### config.mk
export PLATFORM = asap7
export DESIGN_NAME = expgolomb_packer
export DESIGN_NICKNAME = d
export VERILOG_FILES = /design/src/rtl/expgolomb_packer.sv
export SDC_FILE = /design/constraint.sdc
export NUM_CORES = 1
export LEC_CHECK = 0
export BUFFER_PORTS_ARGS = -buffer_cell BUFx4_ASAP7_75t_R
export CORE_UTILIZATION = 56
export CORNER = WC
export DETAILED_ROUTE_END_ITERATION = 10
export PLACE_DENSITY = 0.76
export SLEW_MARGIN = 10
export SYNTH_ARGS = -nofsm -noshare
export SYNTH_HDL_FRONTEND = slang
export SYNTH_SLANG_ARGS = --single-unit
### constraint.sdc
# times in ps, capacitances in fF
create_clock -name clk -period 2840 [get_ports clk]
set_input_delay 142 -clock clk [delete_from_list [all_inputs] [get_ports clk]]
set_output_delay 142 -clock clk [all_outputs]
set_load 10 [all_outputs]
### src/rtl/expgolomb_packer.sv
// Exp-Golomb codeword former and MSB-first 32-bit word packer.
// Each accepted code number n with m = floor(log2(n+1)) becomes m zeros
// followed by n+1 in m+1 bits; codewords are concatenated into a left-aligned
// bit accumulator and drained as full words, or as a zero-padded tail on flush.
module expgolomb_packer #(
    parameter int unsigned VAL_W  = 19,
    parameter int unsigned LOG_W  = 5,
    parameter int unsigned WORD_W = 32
) (
    input  logic              clk,
    input  logic              reset_n,
    input  logic              in_valid,
    output logic              in_ready,
    input  logic [VAL_W-1:0]  in_val,
    input  logic [LOG_W-1:0]  in_log2,
    input  logic              in_flush,
    output logic              out_valid,
    input  logic              out_ready,
    output logic [WORD_W-1:0] out_data,
    output logic [5:0]        out_bits,
    output logic              out_last,
    output logic              flush_done,
    output logic              err
);

    localparam int unsigned ACC_W  = WORD_W + 2 * VAL_W + 1;
    localparam int unsigned FILL_W = $clog2(ACC_W + 1);
    localparam int unsigned CODE_W = VAL_W + 1;

    // Architectural state
    logic [ACC_W-1:0]  r_acc;
    logic [FILL_W-1:0] r_fill;
    logic              r_flush_pending;
    logic              r_err;

    // Registered output view
    logic              r_out_valid;
    logic [WORD_W-1:0] r_out_data;
    logic [5:0]        r_out_bits;
    logic              r_out_last;
    logic              r_flush_done;

    // Codeword formation
    logic [LOG_W-1:0]  w_m;
    logic [LOG_W-1:0]  w_mask_sh;
    logic [CODE_W-1:0] w_np1;
    logic [CODE_W-1:0] w_mask;
    logic [CODE_W-1:0] w_code;
    logic [FILL_W-1:0] w_len;
    logic [FILL_W-1:0] w_shift;
    logic [ACC_W-1:0]  w_placed;
    logic              w_bad;

    // Handshakes
    logic              w_accept;
    logic              w_full;
    logic              w_out_fire;

    // Next state
    logic [ACC_W-1:0]  w_acc_nxt;
    logic [FILL_W-1:0] w_fill_nxt;
    logic              w_fp_nxt;
    logic              w_err_nxt;
    logic              w_done_nxt;

    // Next output view
    logic              w_ov_nxt;
    logic [WORD_W-1:0] w_word;
    logic [WORD_W-1:0] w_data_nxt;
    logic [5:0]        w_bits_nxt;
    logic              w_last_nxt;

    // Input side is open only while a whole word is not yet buffered and no flush runs
    assign in_ready   = (r_fill < FILL_W'(WORD_W)) && !r_flush_pending;
    assign w_accept   = in_valid && in_ready;
    assign w_full     = (r_fill >= FILL_W'(WORD_W));
    assign w_out_fire = r_out_valid && out_ready;

    assign out_valid  = r_out_valid;
    assign out_data   = r_out_data;
    assign out_bits   = r_out_bits;
    assign out_last   = r_out_last;
    assign flush_done = r_flush_done;
    assign err        = r_err;

    // Build the codeword and position it at the current fill point.
    // An out-of-range prefix length is saturated so the accumulator can never overflow.
    always_comb begin
        w_m       = (in_log2 > LOG_W'(VAL_W)) ? LOG_W'(VAL_W) : in_log2;
        w_np1     = CODE_W'(in_val) + CODE_W'(1);
        w_mask_sh = LOG_W'(VAL_W) - w_m;
        w_mask    = {CODE_W{1'b1}} >> w_mask_sh;
        w_code    = w_np1 & w_mask;
        w_bad     = ((w_np1 >> in_log2) != CODE_W'(1));
        w_len     = FILL_W'({w_m, 1'b1});
        w_shift   = FILL_W'(ACC_W) - r_fill - w_len;
        w_placed  = ACC_W'(w_code) << w_shift;
    end

    // Next-state: append on accept, drain on output handshake, retire flush
    always_comb begin
        w_acc_nxt  = r_acc;
        w_fill_nxt = r_fill;
        w_fp_nxt   = r_flush_pending;
        w_err_nxt  = r_err;
        w_done_nxt = 1'b0;

        if (w_accept) begin
            w_acc_nxt  = r_acc | w_placed;
            w_fill_nxt = r_fill + w_len;
            if (w_bad) begin
                w_err_nxt = 1'b1;
            end
        end

        if (w_out_fire) begin
            if (w_full) begin
                w_acc_nxt  = r_acc << WORD_W;
                w_fill_nxt = r_fill - FILL_W'(WORD_W);
            end else begin
                w_acc_nxt  = '0;
                w_fill_nxt = '0;
                w_fp_nxt   = 1'b0;
                w_done_nxt = 1'b1;
            end
        end else if (r_flush_pending && (r_fill == '0)) begin
            // Flush found nothing left once full words were gone: finish without a tail
            w_fp_nxt   = 1'b0;
            w_done_nxt = 1'b1;
        end

        // A request while a flush is already running is ignored
        if (in_flush && !r_flush_pending) begin
            w_fp_nxt = 1'b1;
        end
    end

    // Output view derived from the next state so it lines up with the state registers
    always_comb begin
        w_ov_nxt = (w_fill_nxt >= FILL_W'(WORD_W)) || (w_fp_nxt && (w_fill_nxt != '0));
        w_word   = w_acc_nxt[ACC_W-1 -: WORD_W];
        if (w_fill_nxt < FILL_W'(WORD_W)) begin
            w_word = w_word & ~({WORD_W{1'b1}} >> w_fill_nxt);
        end
        w_data_nxt = '0;
        w_bits_nxt = '0;
        w_last_nxt = 1'b0;
        if (w_ov_nxt) begin
            w_data_nxt = w_word;
            if (w_fill_nxt >= FILL_W'(WORD_W)) begin
                w_bits_nxt = 6'(WORD_W);
            end else begin
                w_bits_nxt = 6'(w_fill_nxt);
                w_last_nxt = 1'b1;
            end
        end
    end

    // State and output registers
    always_ff @(posedge clk or negedge reset_n) begin
        if (!reset_n) begin
            r_acc           <= '0;
            r_fill          <= '0;
            r_flush_pending <= 1'b0;
            r_err           <= 1'b0;
            r_out_valid     <= 1'b0;
            r_out_data      <= '0;
            r_out_bits      <= '0;
            r_out_last      <= 1'b0;
            r_flush_done    <= 1'b0;
        end else begin
            r_acc           <= w_acc_nxt;
            r_fill          <= w_fill_nxt;
            r_flush_pending <= w_fp_nxt;
            r_err           <= w_err_nxt;
            r_out_valid     <= w_ov_nxt;
            r_out_data      <= w_data_nxt;
            r_out_bits      <= w_bits_nxt;
            r_out_last      <= w_last_nxt;
            r_flush_done    <= w_done_nxt;
        end
    end

endmodule

# == Word-level counts from Yosys, hierarchy flattened ==
# Cells that the tools add are included.
# word_totals
reg_bits,121
out_inout_bits,43
# classes
n_addsub,6
n_lt_le_gt_ge,5
eq_ne,1
shift,4
mux,20
n_bitwise,4
reduce_logical,12
# ops
cell,count
71-bit two-way mux,3
71-bit bitwise OR,1
20-bit by 7-bit left shift with 71-bit output,1
32-bit two-way mux,2
32-bit bitwise AND,1
32-bit inverter,1
"32-bit by 7-bit >> shifter with 32-bit output, first input constant",1
7-bit two-way mux,3
"19-bit by 1-bit adder with 20-bit output, second input constant",1
20-bit bitwise AND,1
"20-bit by 1-bit != test with 1-bit output, second input constant",1
20-bit by 5-bit >> shifter with 20-bit output,1
"20-bit by 5-bit >> shifter with 20-bit output, first input constant",1
"7-bit by 6-bit greater-or-equal comparator with 1-bit output, second input constant",2
"7-bit by 6-bit less-than comparator with 1-bit output, second input constant",2
6-bit two-way mux,2
1-bit two-way mux,9
7-bit by 6-bit adder with 7-bit output,1
7-bit zero test,1
7-bit nonzero test,1
7-bit by 6-bit subtractor with 7-bit output,1
"7-bit by 6-bit subtractor with 7-bit output, second input constant",1
"7-bit subtractor, first input constant",1
1-bit logical AND,6
other kinds (7),7

# == Depth between registers and ports, before layout ==
# Gate-level depths: netlist (run 1).
# logic_depth
depth_word,12
ltp_mapped,18
mapped_depth_nobuf,14

# == Least setup slack after synthesis (run 1) ==
# No wires, ideal clock.
# synth_path
path_kind,input to register
start,input in_log2[2]
end,register r_out_data[19] (netlist: out_data[19])
t_arrival_ps,959.8
t_required_ps,2806.7
setup_slack_ps,1847.0
stages,16
cell_sequence,BUFx3 > INVx1 > OR3x1 > INVx1 > FAx1 > AO32x1 > BUFx2 > FAx1 > INVx1 > AND3x1 > AND2x2 > BUFx2 > AND2x2 > AO21x1 > OA211x2 > BUFx2
# synth_via
elab_chain_cells,12
# synth_rtl
item,line_no,rtl
"start, declared",15,"input logic [LOG_W-1:0] in_log2,"
5-bit greater-than comparator,89,w_m = (in_log2 > LOG_W'(VAL_W)) ? LOG_W'(VAL_W) : in_log2;
5-bit two-way mux *,89,
5-bit subtractor,91,w_mask_sh = LOG_W'(VAL_W) - w_m;
20-bit by 5-bit >> shifter with 20-bit output,92,w_mask = {CODE_W{1'b1}} >> w_mask_sh;
20-bit bitwise AND,93,w_code = w_np1 & w_mask;
20-bit by 7-bit left shift with 71-bit output *,97,w_placed = ACC_W'(w_code) << w_shift;
71-bit bitwise OR *,109,w_acc_nxt = r_acc | w_placed;
71-bit two-way mux *,108,if (w_accept) begin
71-bit two-way mux *,116,if (w_out_fire) begin
named net w_acc_nxt[58],60,logic [ACC_W-1:0] w_acc_nxt;
32-bit bitwise AND,143,w_word = w_word & ~({WORD_W{1'b1}} >> w_fill_nxt);
32-bit two-way mux *,142,if (w_fill_nxt < FILL_W'(WORD_W)) begin
32-bit two-way mux *,148,if (w_ov_nxt) begin
named net w_data_nxt[19],69,logic [WORD_W-1:0] w_data_nxt;
"end signal, assigned",177,r_out_data <= w_data_nxt;
"end, declared",38,logic [WORD_W-1:0] r_out_data;
# Mark *: on every way through the listed nets, which the timed path passes. The rest lies on a longest branch. The select of a mux whose other input is x is not followed.
# A chain may end at the register's enable or synchronous reset.

# == Final worst setup path (run 1) ==
# layout_path
start,input in_log2[4]
end,register r_out_data[6] (netlist: out_data[6])
# layout_via
elab_chain_cells,12
# layout_rtl
item,line_no
5-bit greater-than comparator,89
5-bit two-way mux *,89
5-bit subtractor,91
20-bit by 5-bit >> shifter with 20-bit output,92
20-bit bitwise AND,93
20-bit by 7-bit left shift with 71-bit output,97
71-bit bitwise OR,109
71-bit two-way mux,108
71-bit two-way mux,116
32-bit bitwise AND,143
32-bit two-way mux,142
32-bit two-way mux *,148
named net w_data_nxt[6],69
# Marked as above.

==> results of run 1 <==
[flip-flops by register name, summed over array words and instances, names as in the netlist]
signal           count
out_bits             6
out_last             1
r_flush_pending      1
err                  1
out_data            32
flush_done           1
r_acc               71
out_valid            1
r_fill               7
[worst min path at each step]
stage	end	slack, ps	depth (start not counted)	from
2_1_floorplan	r_acc[11]	80	1	r_acc[11]
3_3_place_gp	r_acc[28]	83	1	r_acc[28]
3_5_place_dp	r_acc[11]	85	1	r_acc[11]
4_1_cts	err	34	1	reset_n
5_1_grt	err	31	1	reset_n
6_report	err	33	1	reset_n
[kinds of logic (layout without fill, tap and decap cells)]
family,count (synthesis),in the layout
other,1,121
and+or+nand+nor,399,399
buffers and inverters,238,229
xor gates and xnor gates,23,23
adders and majority gates,5,5
DFF,121,121
AOI/OAI and AO/OA,421,421
[cell type report]
cell class / count / share of cell area
tie cells: 121 / 0.0315
clock buffers: 22 / 0.0258
clock inverters: 10 / 0.00703
well taps: 122 / 0.0212
repair buffers: 84 / 0.0493
inverters: 113 / 0.0295
flip-flops and latches: 121 / 0.273
multi-input cells: 848 / 0.562
[placed cells by master, fill, tap and decap left out, types with 6 or more instances in the layout]
cell,count
AO221x1_ASAP7_75t_R,36
AO222x2_ASAP7_75t_R,6
OR3x1_ASAP7_75t_R,49
OAI22x1_ASAP7_75t_R,30
OR4x1_ASAP7_75t_R,15
AO32x1_ASAP7_75t_R,35
AOI211x1_ASAP7_75t_R,7
BUFx4_ASAP7_75t_R,71
NAND2x1_ASAP7_75t_R,32
DFFASRHQNx1_ASAP7_75t_R,121
AO211x2_ASAP7_75t_R,6
AND5x1_ASAP7_75t_R,17
AND4x1_ASAP7_75t_R,36
AND3x1_ASAP7_75t_R,80
AO31x2_ASAP7_75t_R,11
OA21x2_ASAP7_75t_R,72
NOR2x1_ASAP7_75t_R,27
OA211x2_ASAP7_75t_R,33
XNOR2x2_ASAP7_75t_R,17
AO21x1_ASAP7_75t_R,96
INVx1_ASAP7_75t_R,112
BUFx10_ASAP7_75t_R,19
AO22x1_ASAP7_75t_R,17
NAND3x1_ASAP7_75t_R,12
AND2x2_ASAP7_75t_R,86
XOR2x2_ASAP7_75t_R,6
BUFx2_ASAP7_75t_R,10
OR2x2_ASAP7_75t_R,34
TIEHIx1_ASAP7_75t_R,121
OAI21x1_ASAP7_75t_R,18
OA31x2_ASAP7_75t_R,11
AOI21x1_ASAP7_75t_R,24
[critical path: cells and delay by family]
kind / cells / cell delay, ps
buf+inv: 4 / 309
simple gates: 5 / 351
fa+ha+maj: 2 / 231
compound gates: 2 / 136
[per-layer routing]
metal	vias up	share of wire	global-route usage
M3	1087	0.52	0.289
M1	4504	-	-
M2	6876	0.32	0.307
M6	0	0.0010	0
M4	92	0.14	0.0281
M7	-	0	0
M5	4	0.025	0.0276
[per-stage QoR]
stage,setup WS [ps],utilization
2_1_floorplan,1847,-
3_3_place_gp,1674,0.595
3_5_place_dp,1655,0.595
4_1_cts,1775,0.615
5_1_grt,1726,0.615
6_report,1737,0.615
[power by group through the flow]
stage / clock network, mW / logic [mW] / registers [mW]
2_1_floorplan: 0 / 0.222 / 0.0451
3_3_place_gp: 0 / 0.249 / 0.0473
3_5_place_dp: 0 / 0.251 / 0.0475
4_1_cts: 0.0447 / 0.251 / 0.0469
5_1_grt: 0.0461 / 0.262 / 0.0474
6_report: 0.0447 / 0.256 / 0.0469
==> impl_metrics.tcl, run 1 <==
set metrics [dict create \
    m3_length_mm 2.04 \
    final_setup_viols 0 \
    layout_worst_path_cycle_share 0.389 \
    mean_syn_cell_area_um2 0.128 \
    chipWidth_um 18.6 \
    slowest_stage "FAx1_ASAP7_75t_R" \
    yosys.cell_types.count 50 \
    dp_hpwl_mm 2.97 \
    timing.critical_path.slowest_cell_delay_ps 144 \
    vdd_drop_max_v 0.00129 \
    worst_r2r_startpoint "r_fill[0]" \
    timing.final.crit_period_ps 1103 \
    clock_transition_at_the_registers_of_the_reported_paths_ps 24 \
    final_design_area_no_fill_um2 168 \
    rsz0062_at_grt "false" \
    place_inst 1409 \
    largest_family_of_logic_cells_by_synthesized_area "compound AO/OA/AOI/OAI gates" \
    cp-start-kind "input pin" \
    total_power_mw 0.347 \
    clock.fmax_ghz 0.906 \
    synth_common_cells "121 x DFFASRHQNx1_ASAP7_75t_R, 112 x INVx1_ASAP7_75t_R, 106 x BUFx2_ASAP7_75t_R" \
    number_of_global_route_vias_before_repair 10690 \
    clock_tree_from_tritoncts "built" \
    grt_max_degree 77 \
    cts-root-buf "BUFx4_ASAP7_75t_R" \
    cp_cell_sequence "BUFx4 > INVx1 > AND2x2 > FAx1 > AO32x1 > FAx1 > BUFx2 > INVx1 > AND3x1 > AND2x2 > AND3x1 > AO221x1 > AND3x1" \
    synth.largest_area_cell "DFFASRHQNx1_ASAP7_75t_R" \
    tritoncts.num_buffers 17 \
    tns_ps 0 \
    drt-m2-wl_mm 1.24 \
    grt_first_pass_wirelength_mm 5.88 \
    grt_usage 0.134 \
    crit_end "out_data[6]" \
    yosysWarnings 1 \
    r2r-end "out_data[6]" \
    internal_power_mw 0.171 \
    route.antenna.remaining_nets 0 \
    synthToLayoutAreaGrowth_pct 8.33 \
    drt-total-wl_mm 3.91 \
    floorplan.die_area_um2 347 \
    max-clock-path-buffers 2 \
    fp-row-count 61 \
    chipHeight_um 18.6 \
    fin_worst_skew_ps 8.33 \
    cts_hold_repair.buffers 0 \
    synth_area_um2 155 \
    dpl-instance-area_um2 162 \
    design.portCount 72 \
    postSynth.topFlopCell "DFFASRHQNx1_ASAP7_75t_R" \
    crit_path_frequent_cell "AND3x1_ASAP7_75t_R" \
    grt_remaining_overflow 0 \
    sequential_cell_area_um2 45.9 \
    finalHoldViolCount 0 \
    n_fill_cell 1507 \
    post-cts-setup-buffer-count 0 \
    post_layout_nonfiller_instances 1441 \
    crit_path_start "in_log2[4]" \
    yosys.area.top_type_share 0.296 \
    critPathRequiredTime_ps 2923 \
    switching_share 0.502 \
    n_antenna_cell 0 \
    final_slew_viol_count 0 \
    r2r.worst_path.cells 14 \
    detail_route.vias_per_cell 8.72 \
    pwr_density_cell_mw_per_mm2 2070 \
    worstHoldPathType "in2async" \
    design.core.area_um2 273 \
    total_leakage_power_nw 1780 \
    relSlewSlack 0.134 \
    drtIter0Drc 423 \
    cp_data_arrival_time_ps 1187 \
    start_util 0.568 \
    tightestPinTransition_ps 277 \
    synth_compound_gate_area_share 0.336 \
    vias 12563 \
    yosysMostFrequentCell "DFFASRHQNx1_ASAP7_75t_R" \
    total_switching_power_mw 0.174 \
    share_seq_of_total_power 0.135 \
    detailroute.wirelength.m4_um 531 \
    cts.sink_count 121 \
    timing.setup.critical_path_class "in2reg" \
    status "finished, final reports clean" \
    syn_inst 1208 \
    nNetsFinal 1338 \
    area_fraction_in_and_or_nand_and_nor_cells_after_synthesis 0.244 \
    yosysSeqAreaShare 0.296 \
    first_pass_iters 4 \
    comb_power_share 0.736 \
    adder_cell_share_of_the_synthesized_area 0.00564 \
    fin_hold_ws_ps 33.3 \
    detail_route.wl_per_cell_um 2.71 \
    ff2ff_setup_slack_ps 1762 \
    cts_h_tree_depth 4 \
    post_route_cells_drive_above_1_share 0.317 \
    worst_skew_pair.late_latency_ps 126 \
    drc 0 \
    postCtsResizedCells 0 \
    multi_input_gate_area_um2 94.4 \
    critPathCaptureType "register" \
    fraction_of_synthesized_cell_area_in_xor_and_xnor_cells 0.0238 \
    synth_top_cells_by_area "DFFASRHQNx1_ASAP7_75t_R 30%, AO21x1_ASAP7_75t_R 5.4%, BUFx2_ASAP7_75t_R 5.0%" \
    postSynthRegisterBits 121 \
    buffer_ports.inserted 71 \
    postSynth.asyncResetShare 1.00 \
    clock_power_share 0.129 \
    worst-path-max-fanout 25 \
    final_weighted_congestion_in_routability_driven_placement 0.620 \
    max_cap_viol_count 0 \
]
(Power assumes the default switching activity.)
==> inputs of run 2 (changes only) <==
- PLACE_DENSITY: 0.76 -> 0.79
- clock period: 2840 -> 980 ps (I/O delays scaled with it)
==> run 2 against run 1 <==
  * Non-clock buffer count grew 13
  * Clock power grew to 2.7 times the previous value
  * Sequential cell count is the same
  * Via count grew 2.1%
  * Design area grew 0.66%
  * Wire length shrank 0.79%
  * Highest routed layer is now M5
  * Sequential share of layout area shrank 0.18 points
==> impl_metrics.tcl, run 2 (synthesized netlist as in run 1, its figures left out) <==
set metrics [dict create \
    worstPathBufferInverterCount 2 \
    cts.sink_count 121 \
    finalHoldViolCount 0 \
    design.core.area_um2 273 \
    drc 0 \
    worst-path-max-fanout 11 \
    drtIter0Drc 429 \
    relSlewSlack 0.240 \
    post_layout_nonfiller_instances 1454 \
    n_antenna_cell 0 \
    fp-row-count 61 \
    rsz0062_at_grt "false" \
    n_fill_cell 1408 \
    slowest_stage "DFFASRHQNx1_ASAP7_75t_R" \
    final_weighted_congestion_in_routability_driven_placement 0.611 \
    floorplan.die_area_um2 347 \
    layout_worst_path_cycle_share 0.905 \
    worst_skew_pair.late_latency_ps 126 \
    grt_util_m4 0.0254 \
    m3_length_mm 2.03 \
    chipHeight_um 18.6 \
    number_of_global_route_vias_before_repair 10857 \
    cp_cell_sequence "INVx1 > FAx1 > OR2x2 > AO31x2 > AO32x1 > FAx1 > INVx1 > AND3x1 > AND2x2 > AND3x1 > AO221x1 > AND3x1" \
    path_delay_family "simple AND/OR/NAND/NOR gates" \
    use_m2 0.307 \
    pwr_density_cell_mw_per_mm2 5910 \
    tns_ps 0 \
    critPathRequiredTime_ps 1071 \
    drt-m2-wl_mm 1.24 \
    cts_h_tree_depth 4 \
    cp-start-kind "register" \
    post-route-worst-setup-slack_ps 92.7 \
    vias 12826 \
    buffer_ports.inserted 71 \
    grt_first_pass_wirelength_mm 5.95 \
    detail_route.wl_per_cell_um 2.67 \
    start_util 0.568 \
    clock_tree_from_tritoncts "built" \
    worstHoldPathType "in2async" \
    drt-total-wl_mm 3.88 \
    busiest_layer "M2" \
    max-clock-path-buffers 2 \
    cp_data_arrival_time_ps 978 \
    vdd_drop_max_v 0.00382 \
    nNetsFinal 1351 \
    synthToLayoutAreaGrowth_pct 9.05 \
    timing.critical_path.slowest_cell_delay_ps 136 \
    max_ffs_per_register 71 \
    status "finished, final reports clean" \
    detail_route.vias_per_cell 8.82 \
    cts-root-buf "BUFx4_ASAP7_75t_R" \
    dpl_worst_slack_ps 97.3 \
    tritoncts.num_buffers 17 \
    critPathCaptureType "register" \
    crit_path_frequent_cell "AND3x1_ASAP7_75t_R" \
    grt_remaining_overflow 0 \
    route.antenna.remaining_nets 0 \
    chipWidth_um 18.6 \
    most-common-layout-cells "121 x DFFASRHQNx1_ASAP7_75t_R, 121 x TIEHIx1_ASAP7_75t_R, 112 x INVx1_ASAP7_75t_R, 96 x AO21x1_ASAP7_75t_R, 86 x AND2x2_ASAP7_75t_R" \
    dp_hpwl_mm 2.96 \
    max_cap_viol_count 0 \
    grt_max_degree 75 \
    post_route_cells_drive_above_1_share 0.324 \
    final_setup_viols 0 \
    place_inst 1417 \
    clock_transition_at_the_registers_of_the_reported_paths_ps 25 \
    fin_worst_skew_ps 9.08 \
    total_leakage_power_nw 1790 \
    clock.fmax_ghz 1.13 \
    first_pass_iters 4 \
    design.portCount 72 \
    timing.setup.critical_path_class "reg2reg" \
    globalRoutem3Util 0.290 \
    detailroute.wirelength.m4_um 504 \
    tightestPinTransition_ps 243 \
    regMostFlops "r_acc" \
    timing.final.crit_period_ps 887 \
    final_slew_viol_count 0 \
    grt_usage 0.135 \
]
[run 2: cell type report]
class | count | area (um2) | share of cell area
Clock inverter | 14 | 2.01 | 0.0119
Timing Repair Buffer | 97 | 9.32 | 0.0551
Tap cell | 122 | 3.56 | 0.0210
Tie cell | 121 | 5.29 | 0.0313
Sequential cell | 121 | 45.9 | 0.271
Inverter | 113 | 4.96 | 0.0293
Clock buffer | 18 | 3.57 | 0.0211
Multi-Input combinational cell | 848 | 94.4 | 0.559
[run 2: metrics by stage]
step / cell area (um2) / hold WS [ps] / util / power [mW]
global placement: 163 / 80.5 / 0.597 / 0.856
global route: 169 / 1.53 / 0.619 / 1.03
detailed placement: 163 / 79.6 / 0.597 / 0.861
finish: 169 / 3.80 / 0.619 / 1.00
floorplan: 160 / 20.8 / - / 0.772
CTS: 169 / 3.39 / 0.619 / 0.984
[run 2: path summary, 6_finish.rpt]
check / slack (ps) / cells past startpoint / from / to
worst min-delay path: 4 / 4 / reset_n / r_flush_pending
worst max-delay path: 93 / 12 / r_fill[1] / out_data[6]
max in group asynchronous: 867 / 4 / reset_n / r_acc[65]
min in group clk: 8 / 3 / in_flush / r_flush_pending
worst max register to register: 93 / 12 / r_fill[1] / out_data[6]
worst min register to register: 86 / 1 / r_acc[28] / r_acc[28]
[run 2: metal layers]
metal | up-vias | share of wire
M7 | - | 0
M6 | 0 | 0
M5 | 0 | 0.027
M4 | 99 | 0.13
M3 | 1155 | 0.52
M2 | 7042 | 0.32
M1 | 4530 | -
[run 2: worst min-delay path: stages]
cell                delay (ps)
BUFx2_ASAP7_75t_R           19
BUFx2_ASAP7_75t_R           23
BUFx5_ASAP7_75t_R           31
BUFx6f_ASAP7_75t_R          56
[run 2: what timing repair did]
action,in CTS,in global routing
setup buffers,0,0
hold endpoints to repair,49,0
hold buffers,5,0
setup endpoints to repair,0,0
[run 2: power by group]
group          total [mW]  internal [mW]  switching [mW]
Sequential          0.135          0.116          0.0186
Combinational       0.743          0.308           0.434
Clock               0.122         0.0665          0.0555
==> inputs of run 3 (changes only) <==
- ABC_AREA: unset -> 1
- PLACE_DENSITY: 0.79 -> 0.76
- clock period: 980 -> 1030 ps (I/O delays scaled with it)
==> run 3 against run 2 <==
  * Combinational power is essentially flat
  * Synthesized cell count grew 1.8%
  * Wire length shrank 12%
  * Register-to-register slack gained 24 ps
  * Clock skew shrank 0.76 ps
  * Sequential cell count is the same
  * Sequential share of layout area is essentially flat
  * Clock-buffer cell count grew 4
  * Via count shrank 12%
  * Sequential power grew 13%
  * Largest cell class unchanged
==> impl_metrics.tcl, run 3 <==
set metrics [dict create \
    pwr_density_cell_mw_per_mm2 6010 \
    yosysSeqAreaShare 0.305 \
    first_pass_iters 4 \
    design.portCount 72 \
    layout.cells.most_common "NAND2x1_ASAP7_75t_R" \
    r2r.worst_path.cells 13 \
    syn_inst 1230 \
    synth_area_um2 150 \
    postSynth.topFlopCell "DFFASRHQNx1_ASAP7_75t_R" \
    internal_power_mw 0.433 \
    drc 0 \
    layout_worst_path_cycle_share 0.887 \
    vdd_drop_max_v 0.00310 \
    worst-path-max-fanout 9 \
    tritoncts.num_buffers 17 \
    timing.critical_path.slowest_cell_delay_ps 130 \
    route.antenna.remaining_nets 0 \
    max_ffs_per_register 71 \
    worst_skew_pair.late_latency_ps 123 \
    fp-row-count 60 \
    cts_h_tree_depth 4 \
    yosys.area.top_type_share 0.305 \
    number_of_global_route_vias_before_repair 9965 \
    grt_remaining_overflow 0 \
    tightestPinTransition_ps 269 \
    rsz0062_at_grt "false" \
    critPathRequiredTime_ps 1117 \
    clock_tree_from_tritoncts "built" \
    crit_path_frequent_cell "INVx1_ASAP7_75t_R" \
    vias 11288 \
    chipWidth_um 18.4 \
    drtIter0Drc 265 \
    final_weighted_congestion_in_routability_driven_placement 0.613 \
    timing.final.crit_period_ps 913 \
    clock_power_share 0.120 \
    cp_data_arrival_time_ps 1000 \
    crit_path_start "r_fill[4]" \
    post_route_cells_drive_above_1_share 0.187 \
    detail_route.vias_per_cell 7.36 \
    worst_r2r_startpoint "r_fill[4]" \
    yosysWarnings 1 \
    final_setup_viols 0 \
    design.core.area_um2 264 \
    comb_power_share 0.729 \
    regMostFlops "r_acc" \
    share_seq_of_total_power 0.151 \
    total_switching_power_mw 0.580 \
    postSynth.asyncResetShare 1.00 \
    floorplan.die_area_um2 338 \
    max_cap_viol_count 0 \
    nNetsFinal 1433 \
    yosysMostFrequentCell "NAND2x1_ASAP7_75t_R" \
    post-cts-setup-buffer-count 0 \
    mean_syn_cell_area_um2 0.122 \
    synth_top_cells_by_area "DFFASRHQNx1_ASAP7_75t_R 31%, NAND2x1_ASAP7_75t_R 11%, OAI21x1_ASAP7_75t_R 11%" \
    clock_transition_at_the_registers_of_the_reported_paths_ps 24 \
    cp-start-kind "register" \
    drt-total-wl_mm 3.40 \
    detail_route.wl_per_cell_um 2.22 \
    timing.setup.critical_path_class "reg2reg" \
    cts.sink_count 121 \
    worstHoldPathType "in2reg" \
    most-common-layout-cells "196 x NAND2x1_ASAP7_75t_R, 168 x INVx1_ASAP7_75t_R, 146 x OAI21x1_ASAP7_75t_R, 135 x AOI21x1_ASAP7_75t_R" \
    clock.fmax_ghz 1.10 \
    finalHoldViolCount 0 \
    synth.largest_area_cell "DFFASRHQNx1_ASAP7_75t_R" \
    grt_first_pass_wirelength_mm 5.27 \
    buffer_ports.inserted 71 \
    tns_ps 0 \
    fin_hold_ws_ps 4.83 \
    grt_max_degree 70 \
    final_slew_viol_count 0 \
    switching_share 0.572 \
    postSynthRegisterBits 121 \
    synth_common_cells "196 x NAND2x1_ASAP7_75t_R, 174 x INVx1_ASAP7_75t_R, 146 x OAI21x1_ASAP7_75t_R" \
    start_util 0.569 \
    critPathCaptureType "register" \
    yosys.cell_types.count 37 \
    fin_worst_skew_ps 8.32 \
    chipHeight_um 18.4 \
    origin_of_the_worst_min_delay_path "in_log2[4]" \
    cts_hold_repair.buffers 5 \
    max-clock-path-buffers 2 \
    dp_hpwl_mm 2.75 \
    total_power_mw 1.02 \
    grt_usage 0.122 \
    slowest_stage "FAx1_ASAP7_75t_R" \
    relSlewSlack 0.158 \
    cts-root-buf "BUFx4_ASAP7_75t_R" \
    synthToLayoutAreaGrowth_pct 12.4 \
    n_antenna_cell 0 \
    status "finished, final reports clean" \
    hold_depth 4 \
    ff2ff_setup_slack_ps 117 \
    cp_cell_sequence "INVx1 > FAx1 > AO32x1 > FAx1 > XOR2x2 > XOR2x2 > INVx1 > AND3x1 > INVx1 > BUFx6f > AOI21x1 > OAI21x1 > NAND2x1" \
    total_leakage_power_nw 1690 \
]
==> run 3: cell count changes after synthesis, sizes merged, moves of 53 or more <==
cell / before / now
AOI21: 24 / 135
OAI21: 18 / 146
BUF: 125 / 64
NOR2: 27 / 97
OA21: 72 / 19
INV: 113 / 177
NAND2: 33 / 200
==> run 3: through the flow <==
stage / utilization / setup WS [ps] / cell area, um2 / std cells
global route: 0.640 / 93.5 / 169 / 1534
CTS: 0.640 / 135 / 169 / 1534
detailed placement: 0.617 / 93.6 / 163 / 1497
global placement: 0.617 / 117 / 163 / 1497
floorplan: - / 133 / 156 / 1350
finish: 0.640 / 117 / 169 / 1534
==> run 3: cells by family (layout without fill, tap and decap cells) <==
kind of cell	Yosys count	in the layout	share of synthesized area
adder cells (fa/ha/maj)	3	3	0.00407
AND/OR/NAND/NOR	433	433	0.266
flip-flops	121	121	0.305
XOR/XNOR	20	20	0.0213
buffers and inverters	241	305	0.0864
AO/OA/AOI/OAI	411	411	0.317
other	1	121	0.000291
==> run 3: critical path, delay by kind of cell, from the launching register on <==
kind / cells / cell delay, ps
buffers and inverters: 4 / 259
and+or+nand+nor: 2 / 92
DFF: 1 / 105
xor gates and xnor gates: 2 / 118
AOI/OAI and AO/OA: 3 / 124
adders and majority gates: 2 / 167
==> run 3: routing by layer <==
| metal | part of all wire | routed length (um) | GRT usage | vias to the layer above |
|---|---|---|---|---|
| M3 | 0.52 | 1760 | 0.256 | 769 |
| M2 | 0.35 | 1190 | 0.288 | 6214 |
| M7 | 0 | 0 | 0 | - |
| M6 | 0.0029 | 10 | 0 | 0 |
| M4 | 0.12 | 399 | 0.0339 | 61 |
| M1 | - | - | - | 4236 |
| M5 | 0.012 | 41 | 0.0171 | 8 |
==> run 3: area by class of cell <==
type	count	area (um2)
Multi-Input combinational cell	867	91.4
Tie cell	121	5.29
Inverter	177	7.93
Clock inverter	10	1.39
Fill cell	1457	95.2
Tap cell	120	3.50
Timing Repair Buffer	96	9.37
Clock buffer	22	4.23
Sequential cell	121	45.9
==> run 3: power groups by stage <==
stage | clock [mW] | combinational [mW] | sequential (mW)
floorplan | 0 | 0.631 | 0.152
global route | 0.126 | 0.767 | 0.155
global placement | 0 | 0.726 | 0.155
detailed placement | 0 | 0.730 | 0.155
finish | 0.122 | 0.740 | 0.153
CTS | 0.123 | 0.732 | 0.153
==> run 3: worst paths after layout <==
| kind | to |
|---|---|
| min | err |
| min in group asynchronous | out_bits[4] |
| min reg2reg | err |
| max reg2reg | r_acc[55] |
| max in group asynchronous | r_acc[4] |
| max | r_acc[55] |
